[src/rtl/i2c_rx_byte_fifo.sv]
// ---------------------------------------------------------------------------
// i2c_rx_byte_fifo
// Byte buffer between the I2C controller's received-data output and the
// host-side logic. Each byte the controller flags as complete is stored in a
// first-word-fall-through FIFO and handed on over a valid/ready handshake.
// When the host falls behind, new bytes are dropped rather than stalling the
// bus side, and the drops are counted in a saturating counter.
// ---------------------------------------------------------------------------
module i2c_rx_byte_fifo #(
   parameter int DEPTH  = 8,
   parameter int ADDR_W = 3,
   parameter int DROP_W = 8
) (
   input  logic              i_clk,
   input  logic              i_rst_n,
   input  logic [7:0]        i_inData,
   input  logic              i_inValid,
   output logic [7:0]        o_outData,
   output logic              o_outValid,
   input  logic              i_outReady,
   output logic [ADDR_W:0]   o_level,
   output logic              o_full,
   output logic              o_empty,
   output logic              o_overflow,
   output logic [DROP_W-1:0] o_dropCount,
   input  logic              i_clrOvf
);

   // Occupancy value that means "every entry holds a byte".
   localparam logic [ADDR_W:0] LP_FULL_LEVEL = DEPTH[ADDR_W:0];

   logic [7:0]        r_mem [DEPTH];
   logic [ADDR_W-1:0] r_wrPtr;
   logic [ADDR_W-1:0] r_rdPtr;
   logic [ADDR_W:0]   r_level;
   logic              r_full;
   logic              r_empty;
   logic              r_overflow;
   logic [DROP_W-1:0] r_dropCount;

   logic              w_push;
   logic              w_pop;
   logic              w_drop;
   logic [ADDR_W:0]   w_levelNext;

   // Handshake decode. A pop frees a slot in the same edge, so a push into a
   // full FIFO is still accepted when the head byte leaves at the same time.
   // Only a push that finds the FIFO full with no pop turns into a drop.
   always_comb begin
      w_pop  = 1'b0;
      w_push = 1'b0;
      w_drop = 1'b0;
      w_pop  = !r_empty && i_outReady;
      w_push = i_inValid && (!r_full || w_pop);
      w_drop = i_inValid && r_full && !w_pop;
   end

   // Next occupancy: up on a lone push, down on a lone pop, unchanged when
   // both or neither happen. FULL/EMPTY are derived from this so they are
   // registered alongside the level itself.
   always_comb begin
      w_levelNext = r_level;
      case ({w_push, w_pop})
         2'b10:   w_levelNext = r_level + 1'b1;
         2'b01:   w_levelNext = r_level - 1'b1;
         default: w_levelNext = r_level;
      endcase
   end

   // Storage array. It carries no reset because an entry is only ever read
   // after a push has written it; the pointers alone define what is valid.
   always_ff @(posedge i_clk) begin
      if (w_push) begin
         r_mem[r_wrPtr] <= i_inData;
      end
   end

   // Pointers, occupancy and the registered full/empty flags. The pointers
   // are exactly log2(DEPTH) bits wide so they wrap naturally.
   always_ff @(posedge i_clk or negedge i_rst_n) begin
      if (!i_rst_n) begin
         r_wrPtr <= '0;
         r_rdPtr <= '0;
         r_level <= '0;
         r_full  <= 1'b0;
         r_empty <= 1'b1;
      end else begin
         if (w_push) begin
            r_wrPtr <= r_wrPtr + 1'b1;
         end
         if (w_pop) begin
            r_rdPtr <= r_rdPtr + 1'b1;
         end
         r_level <= w_levelNext;
         r_full  <= (w_levelNext == LP_FULL_LEVEL);
         r_empty <= (w_levelNext == '0);
      end
   end

   // Overflow bookkeeping. A drop in the same cycle as a clear wins, leaving
   // the sticky flag set and the counter at one so that drop is not lost.
   // The counter sticks at all-ones instead of wrapping back to a small value.
   always_ff @(posedge i_clk or negedge i_rst_n) begin
      if (!i_rst_n) begin
         r_overflow  <= 1'b0;
         r_dropCount <= '0;
      end else begin
         if (w_drop) begin
            r_overflow <= 1'b1;
            if (i_clrOvf) begin
               r_dropCount <= {{(DROP_W-1){1'b0}}, 1'b1};
            end else if (r_dropCount != '1) begin
               r_dropCount <= r_dropCount + 1'b1;
            end
         end else if (i_clrOvf) begin
            r_overflow  <= 1'b0;
            r_dropCount <= '0;
         end
      end
   end

   // Output drive. The head byte is read straight from the array with no
   // latency; it is forced to zero while empty so the data bus shows a clean
   // value during and right after reset instead of stale memory contents.
   always_comb begin
      o_outData   = 8'h00;
      if (!r_empty) begin
         o_outData = r_mem[r_rdPtr];
      end
      o_outValid  = !r_empty;
      o_level     = r_level;
      o_full      = r_full;
      o_empty     = r_empty;
      o_overflow  = r_overflow;
      o_dropCount = r_dropCount;
   end

endmodule

[config.mk]
export PLATFORM = ihp-sg13g2
export DESIGN_NAME = i2c_rx_byte_fifo
export DESIGN_NICKNAME = d
export VERILOG_FILES = /design/src/rtl/i2c_rx_byte_fifo.sv
export SDC_FILE = /design/constraint.sdc
export NUM_CORES = 1
export LEC_CHECK = 0
export BUFFER_PORTS_ARGS = -buffer_cell sg13g2_buf_2
export CAP_MARGIN = 20
export CORE_MARGIN = 30
export CORE_UTILIZATION = 48
export DETAILED_ROUTE_END_ITERATION = 8
export GPL_TIMING_DRIVEN = 0
export PLACE_DENSITY = 0.76
export SLEW_MARGIN = 20
export SYNTH_ARGS = -nofsm -noshare
export SYNTH_HDL_FRONTEND = slang
export SYNTH_SLANG_ARGS = --single-unit
export TNS_END_PERCENT = 50
[constraint.sdc]
create_clock -name i_clk -period 1.3 [get_ports i_clk]
set_input_delay 0.065 -clock i_clk [delete_from_list [all_inputs] [get_ports i_clk]]
set_output_delay 0.065 -clock i_clk [all_outputs]
set_load 0.02 [all_outputs]
==> results of run 1 <==
-- registers in the layout, indices dropped and copies added, names as in the netlist --
signal	count
o_full	1
o_overflow	1
o_empty	1
o_dropCount	8
r_mem	64
o_level	4
r_rdPtr	3
r_wrPtr	3
-- layer usage --
layer / vias up / wire length (um) / share of wire, %
Metal3: 58 / 6507 / 45
Metal2: 1438 / 7736 / 53
Metal5: - / 7 / 0.048
Metal4: 2 / 317 / 2.2
Metal1: 1603 / - / -
-- cell type report --
class                      instances  share of cell area, %
buffer                            18                  3.121
clock buffer                      17                  4.111
clock inverter                    11                 0.6281
inverter                           9                 0.5329
multi-input combinational        240                  31.73
sequential                        85                  43.72
tie                               64                  4.872
timing repair buffer              74                  11.29
-- cells by family after synthesis --
group / Yosys count / synth area share (%)
AO/OA/AOI/OAI: 51 / 6.678
buffers and inverters: 29 / 3.109
flip-flops: 85 / 56.18
XOR/XNOR: 10 / 1.958
AND/OR/NAND/NOR: 107 / 14.35
other: 1 / 0.09792
multiplexers: 72 / 17.63
-- through the flow --
step                      setup WS (ns)  instances  util [%]  area, sq um  setup TNS (ns)
after global placement         -0.04117        454     54.71         8196         -0.3102
after floorplan                  0.1667        418         -         7869               0
final                          -0.05668        518     63.64         9533         -0.2617
after CTS                      -0.06137        516     63.11         9453         -0.2856
after global routing            -0.1312        518     63.64         9533         -0.8807
after detailed placement        -0.3511        469     55.44         8305          -6.418
-- worst max path at each step --
stage,endpoint,cells past startpoint
finish,o_outData[4],8
global placement,r_mem[4][3],4
global route,o_outData[5],8
detailed placement,o_outData[5],9
floorplan,r_mem[5][0],4
CTS,o_outData[4],8
-- placed cells by master, fill, tap and decap left out, types with 2 or more instances in the layout --
cell type      instances
o21ai_1               29
buf_1                 16
xnor2_1                9
and2_1                 4
nand2_1                9
or4_1                  2
dfrbpq_1              83
buf_8                 35
nor2_1                 7
nor2b_2                2
nor2b_1                2
nor4_1                 3
nor3_1                 5
mux2_1                72
or2_1                  9
a21oi_1                9
nand3_1               15
buf_4                  8
tiehi                 64
dfrbpq_2               2
dlygate4sd3_1         10
nand4_1                6
and4_1                11
inv_1                 19
buf_2                 35
nand2b_1              26
a22oi_1               10
buf_16                 5
nor4_2                 2
-- repair_timing --
item | in CTS | in global routing
hold endpoints to repair | 67 | 0
endpoints found under the setup margin | 69 | 48
pin swaps | 30 | 16
hold buffers | 10 | 0
resized for setup | 54 | 7
setup buffers | 11 | 3
-- cell usage after synthesis (all sizes together) (2+ instances only) --
library cell  instances
a21oi                10
nor2                  7
nand2                10
nor4                  5
buf                  20
inv                   9
nor2b                 4
nor3                  6
nand2b               26
or2                   9
nand3                15
and4                 11
or4                   2
o21ai                29
xnor2                 9
a22oi                10
and2                  4
dfrbpq               85
nand4                 6
mux2                 72
-- worst reg2reg max path, delay by kind of cell, from the launching register on --
kind | cells | stage delay, ns
mux | 1 | 0.24
buf+inv | 3 | 0.55
simple gates | 1 | 0.15
flops | 1 | 0.17
-- report_power, final --
group | total, mW | internal, mW | switching (mW)
sequential | 5.63 | 5.15 | 0.478
clock | 1.65 | 0.953 | 0.696
combinational | 4.40 | 2.62 | 1.78
total | 11.7 | 8.73 | 2.96
==> metrics.txt, run 1 <==
Max transition margin 86.24%; Pre-antenna DRT Iters 4; crit path time final 1.357 ns; global-route track usage on Metal2 around 14%; Avg Cell Area, Syn 20.88 sq um; RSZ-0062 raised after global routing yes; area share of the largest cell type after synthesis 56.18%; Netlist cell types 32; Setup WS post-layout -0.05668 ns; WS Path Type reg2out; layout cell share with drive strength beyond 1 17.95%; die extent in y roughly 180 um; worst hold-check path type in2reg; PD cells 1226 nW/um^2; R2R cell count 5; IO Count 37; reg2reg end r_mem[1][4]; clk sinks 85; clk_skew 0.002684 ns; Crit-path slowest cell dfrbpq_2; largest net degree at the start of global routing 17; final setup vio count 7; Clock Tree Buf Depth 2; failing checks fanout limit, setup timing; Root Driver buf_4; Power Total 11.69 mW; largest cells by area after synthesis dfrbpq_1, mux2_1, o21ai_1, nand2b_1, and4_1; Worst-Skew Late Latency 0.34 ns; hold slack 0.05884 ns; Reg-to-Reg Start r_wrPtr[1]; Worst VDD drop 21.54 mV; grt total ovfl 0; dpl hpwl 10.35 mm; GP Congestion 0.5068; Worst setup startpoint r_rdPtr[1]; Max FO, Critical Path 8; clock-pin slew on the worst setup and hold paths 0.03 ns; Fmax around 0.74 GHz; WP data arrival between 1 and 1.5 ns; Max-Cap Viols 0; Worst Hold End o_overflow; Metal3 Track Usage GR 9.603%; cell mode on critical path buf_16; Storage cell area approximately 4200 sq um; H-tree depth 4; Main synth FF type dfrbpq_1; routed vias/inst 5.986; multi-input logic area 3025 sq um; routed wirelength normalized by instance count between 20 and 30 um; final hold violations 0; initial core utilization 49.48%; Hold Path Cell Cnt 4; Required @ worst endpoint between 1 and 1.5 ns; Yosys warning count 1; largest area contributor in the netlist dfrbpq_1; Seq/Total Area, Yosys 56.18%; max incr delay on CP 0.21 ns; min-delay src i_outReady; Fillers between 600 and 700; Pleak 420.3 nW; critical-path cell list buf_8 -> buf_16 -> buf_16 -> buf_16 -> o21ai_1 -> a22oi_1 -> and4_1 -> buf_8; transition time at the pin with the least slew margin 0.3450 ns; WL final 14.57 mm; Core Region 14,980 sq um; Worst Setup End Kind primary output; FF+latch count, synth 85; DRC violations left 0; Area growth syn-to-layout 28.62%; row count 32; period utilization 104.4%; vias in the first global route 3,245; R2R setup slack 0.08 ns; family with the most delay on the worst path buffers and inverters; Antenna Nets Post-Route 0; fin. max-slew vios 0; vias 3,101; tap cells 0; DRT iter0 DRCs 140; Nets 522; first-pass GRT wire length 22.51 mm; CTS Buf Count 17; Post-Synthesis Cells about 360; CP Buf/Inv Count 5; global route hottest layer Metal2; startpoint types flip-flop; outcome finished with violations; max-fanout violation count 1; synthesized area about 7400 sq um; initial antenna violation count 0; die area 33,950 sq um; TritonCTS clock tree done; # port buffers 36; diode count 0; Metal4 Resource Use GR 0.1959%; die extent in x 184.3 um; Overall Global Routing Usage just under 6%
(Power assumes the default switching activity.)
==> inputs of run 2 (changes only) <==
RECOVER_POWER = 25   (was default)
==> run 2 against run 1 <==
Net effect: the flow still finishes with violations (fanout limit, setup timing); register-to-register slack got worse by 0.07 ns; non-clock buffer count unchanged; routed wire length about the same; critical path depth unchanged; cell area decreased by 0.21%; count of clock-buffer cells in the layout unchanged; worst hold slack improved by 0.0017 ns; core utilization decreased by 0.13 points; combinational power about the same; maximum frequency about the same; via count increased by 0.35%; setup slack about the same.
==> metrics.txt, run 2 (synthesis results as in run 1) <==
diode count 0; die extent in y between 150 and 200 um; R2R setup slack 0.01 ns; row count 32; final setup TNS -0.2649 ns; failing checks fanout limit, setup timing; hold slack 0.06058 ns; Core Region 14,980 sq um; Crit-path slowest cell dfrbpq_2; Placed Cells 469; largest net degree at the start of global routing 17; final setup vio count 7; Post-Place Setup Slack -0.3511 ns; Largest Register r_mem; routed vias/inst 6.008; vias in the first global route 3,245; # port buffers 36; layout cell share with drive strength beyond 1 16.41%; cell mode on critical path buf_16; WP data arrival around 1.3 ns; final instance area 9513 sq um; startpoint types flip-flop; Finished Layout Cells 518; Post-DP Area 8305 sq um; WS Path Type reg2out; Antenna Nets Post-Route 0; Required @ worst endpoint between 1 and 1.5 ns; Fillers roughly 700; Power Total 11.67 mW; IO Count 37; GP Congestion about 0.51; Fmax roughly 0.74 GHz; Overall Global Routing Usage 5.933%; period utilization 104.4%; first-pass GRT wire length 22.51 mm; Worst-Skew Late Latency 0.33 ns; Clock Tree Buf Depth 2; Worst Setup End Kind primary output; Nets 522; max-fanout violation count 1; initial core utilization 49.48%; Pleak 420.7 nW; clk sinks 85; die extent in x 184.3 um; die area ~34,000 sq um; clk_skew between 0.002 and 0.0025 ns; PD cells 1227 nW/um^2; final hold violations 0; vias around 3,100; Max-Cap Viols 0; multi-input logic area 3025 sq um; fin. max-slew vios 0; outcome finished with violations; most frequent cells in the layout dfrbpq_1, mux2_1, tiehi; tap cells 0; TritonCTS clock tree done; max incr delay on CP between 0.2 and 0.25 ns; crit path time final 1.357 ns; Storage cell area roughly 4200 sq um; CTS Buf Count 17; DRC violations left 0; transition time at the pin with the least slew margin 0.3477 ns; grt total ovfl 0; Setup WS post-layout -0.05677 ns; RSZ-0062 raised after global routing yes; H-tree depth 4; WL final around 15 mm; Worst VDD drop 21.54 mV; max reg flops 64; dpl hpwl slightly above 10 mm; Max transition margin 86.13%; routed wirelength normalized by instance count 28.13 um; Pre-antenna DRT Iters 4; Root Driver buf_4; worst hold-check path type in2reg; commonest non-fill, non-tap cell in the layout dfrbpq_1; clock-pin slew on the worst setup and hold paths roughly 0.03 ns; Area growth syn-to-layout 28.35%; fin util 63.51%; critical-path cell list buf_8 -> buf_16 -> buf_16 -> buf_16 -> o21ai_1 -> a22oi_1 -> and4_1 -> buf_8; Max FO, Critical Path 8; initial antenna violation count 0; DRT iter0 DRCs 148
[run 2: changes by cell type in the layout (fill, tap and decap cells not counted)]
| cell | previous run | this run |
|---|---|---|
| buf_1 | 16 | 24 |
| buf_2 | 35 | 28 |
| buf_4 | 8 | 7 |
[run 2: path summary, 6_finish.rpt]
path | depth (start not counted) | from | end
setup / recovery | 8 | r_rdPtr[1] | o_outData[4]
hold / removal | 4 | i_outReady | o_overflow
setup reg to reg | 8 | o_empty | o_level[2]
hold reg to reg | 2 | o_overflow | o_overflow
max in group asynchronous | 3 | i_rst_n | o_level[2]
min in group asynchronous | 2 | i_rst_n | r_wrPtr[0]
[run 2: cell type report]
type	count	area share (%)
Sequential cell	85	43.81
Multi-Input combinational cell	240	31.79
Timing Repair Buffer	74	11.18
Tie cell	64	4.883
Clock buffer	17	4.120
Buffer	18	3.052
Clock inverter	11	0.6294
Inverter	9	0.5340
[run 2: critical path, delay by kind of cell, from the launching register on]
kind	cells	cell delay, ns
buffers and inverters	5	0.38
flip-flops	1	0.21
AND/OR/NAND/NOR	1	0.20
AO/OA/AOI/OAI	2	0.16
[run 2: repair_timing]
item / 4_1_cts / 5_1_grt
hold buffers: 10 / 0
setup buffers: 11 / 3
endpoints found under the setup margin: 69 / 48
hold endpoints to repair: 67 / 0
pin swaps: 30 / 16
resized for setup: 54 / 7
[run 2: power by group]
group / switching [mW] / internal [mW] / total (mW)
logic: 1.78 / 2.61 / 4.39
registers: 0.479 / 5.15 / 5.63
clock network: 0.691 / 0.953 / 1.64
total: 2.95 / 8.72 / 11.7
[run 2: routing by layer]
metal	up-vias	global-route usage [%]	wire length, um
Metal2	1447	14.47	7633
Metal4	0	0.1959	412
Metal1	1601	-	-
Metal5	-	0	0
Metal3	64	9.603	6525
==> inputs of run 3 (changes only) <==
CAP_MARGIN = default   (was 20)
CORE_MARGIN = 25   (was 30)
==> run 3 against run 2 <==
Net effect: the run still ends with fanout limit, setup timing unresolved; via count decreased by 2.7%; critical path depth unchanged; largest cell class unchanged; maximum frequency fell by 3.7%; sequential power about the same; sequential share of layout area is essentially flat; first-iteration DRC count up 43%; routed wire length down 2.0%; critical endpoint is now o_outData[5].
==> metrics.txt, run 3 (synthesis results as in run 1) <==
WP data arrival 1.34 ns; Net Sw Frac around a quarter; die area a little over 30,000 sq um; IO Count 37; R2R cell count 7; Net Switching 2.953 mW; Worst VDD drop 19.09 mV; max-fanout violation count 1; hold slack roughly 0.032 ns; # port buffers 36; Clock Tree Buf Depth 2; Largest Register r_mem; initial core utilization 49.67%; Worst Setup End Kind primary output; cell mode on critical path buf_16; max reg flops 64; critical-path cell list buf_8 -> buf_16 -> buf_16 -> buf_16 -> o21ai_1 -> nand3_1 -> and4_1 -> buf_8; grt total ovfl 0; H-tree depth 4; CTS Buf Count 17; combinational share of power 37.6%; die extent in y 174.3 um; Pleak 413.2 nW; dpl hpwl between 10 and 15 mm; startpoint types flip-flop; period utilization 108.3%; sequential share of power between 40% and 50%; crit path time final 1.408 ns; WS Path Type reg2out; vias in the first global route roughly 3,300; Worst-Skew Late Latency 0.34 ns; Max FO, Critical Path 8; Overall Global Routing Usage 6.469%; row count 32; first-pass GRT wire length 22.21 mm; max incr delay on CP approximately 0.2 ns; RSZ-0062 raised after global routing yes; failing checks fanout limit, setup timing; clk sinks 85; largest net degree at the start of global routing 17; PD cells 1227 nW/um^2; Post-Place Setup Slack -0.3326 ns; Antenna Nets Post-Route 0; GP Congestion between 0.4 and 0.5; internal power 8.707 mW; routed wirelength normalized by instance count 27.62 um; worst hold-check path type in2async; commonest non-fill, non-tap cell in the layout dfrbpq_1; Max transition margin 86.34%; die extent in x 174.3 um; Required @ worst endpoint about 1.2 ns; routed vias/inst 5.857; Placed Cells 470; initial antenna violation count 0; final setup TNS -0.4600 ns; fin. max-slew vios 0; Core Region around 15,000 sq um; final setup vio count 8; Nets about 520; outcome finished with violations; WL final 14.28 mm; Crit-path slowest cell dfrbpq_2; TritonCTS clock tree done; transition time at the pin with the least slew margin 0.3425 ns; Clock power frac between 10 and 15%; DRT iter0 DRCs approximately 210; tap cells 0; Fmax between 0.7 and 0.8 GHz; clk_skew approximately 0.012 ns; CP Buf/Inv Count 5; family with the most delay on the worst path buffers and inverters; R2R setup slack 0.07 ns; Finished Layout Cells 517; Root Driver buf_4; layout cell share with drive strength beyond 1 17.02%; most frequent cells in the layout dfrbpq_1, mux2_1, tiehi; Pre-antenna DRT Iters 4; Power Total 11.66 mW; vias approximately 3,000; clock-pin slew on the worst setup and hold paths 0.03 ns; DRC violations left 0; diode count 0; WP depth 8; final hold violations 0; Setup WS post-layout -0.1082 ns; Max-Cap Viols 0; Area growth syn-to-layout 28.23%
==> run 3: worst reg2reg max path, delay by kind of cell (launching register included) <==
| kind | cells | stage delay (ns) |
|---|---|---|
| buffers and inverters | 3 | 0.38 |
| AO/OA/AOI/OAI | 1 | 0.14 |
| AND/OR/NAND/NOR | 2 | 0.23 |
| flip-flops | 1 | 0.20 |
| multiplexers | 1 | 0.17 |
==> run 3: routing by layer <==
| metal | wire (um) | global-route usage [%] | vias up |
|---|---|---|---|
| Metal5 | 0 | 0 | - |
| Metal3 | 6503 | 10.38 | 39 |
| Metal4 | 145 | 0 | 0 |
| Metal1 | - | - | 1589 |
| Metal2 | 7629 | 16.11 | 1400 |
==> run 3: area by class of cell <==
class / instances / area, sq um
fill: 712 / 5418
clock buffer: 17 / 391.9
clock inverter: 11 / 59.88
inverter: 9 / 50.80
multi-input combinational: 240 / 3035
buffer: 18 / 290.3
sequential: 85 / 4168
timing repair buffer: 73 / 1043
tie: 64 / 464.5
==> run 3: path summary, 6_finish.rpt <==
kind / start / to
worst max register to register: o_empty / r_mem[2][3]
worst max-delay path: r_rdPtr[1] / o_outData[5]
worst min register to register: o_overflow / o_overflow
min in group i_clk: i_outReady / o_overflow
max in group asynchronous: i_rst_n / o_dropCount[5]
worst min-delay path: i_rst_n / r_rdPtr[2]
==> run 3: power by group through the flow <==
| stage | logic, mW | clock network [mW] | registers [mW] |
|---|---|---|---|
| 2_1_floorplan | 2.30 | 0 | 5.54 |
| 3_3_place_gp | 3.17 | 0 | 5.59 |
| 3_5_place_dp | 3.30 | 0 | 5.65 |
| 4_1_cts | 4.28 | 1.67 | 5.63 |
| 5_1_grt | 4.69 | 1.79 | 5.72 |
| 6_report | 4.38 | 1.65 | 5.63 |
==> run 3: timing repair <==
item,CTS,global route
resized for setup,53,7
setup endpoints to repair,62,55
setup buffers,9,2
hold buffers,10,0
pin swaps,25,12
endpoints found under the hold margin,70,0
==> run 3: metrics by stage <==
stage	instance area (sq um)	utilization, %
after floorplan	7869	-
final	9504	63.69
after global placement	8196	54.92
after global routing	9504	63.69
after detailed placement	8312	55.70
after CTS	9408	63.05
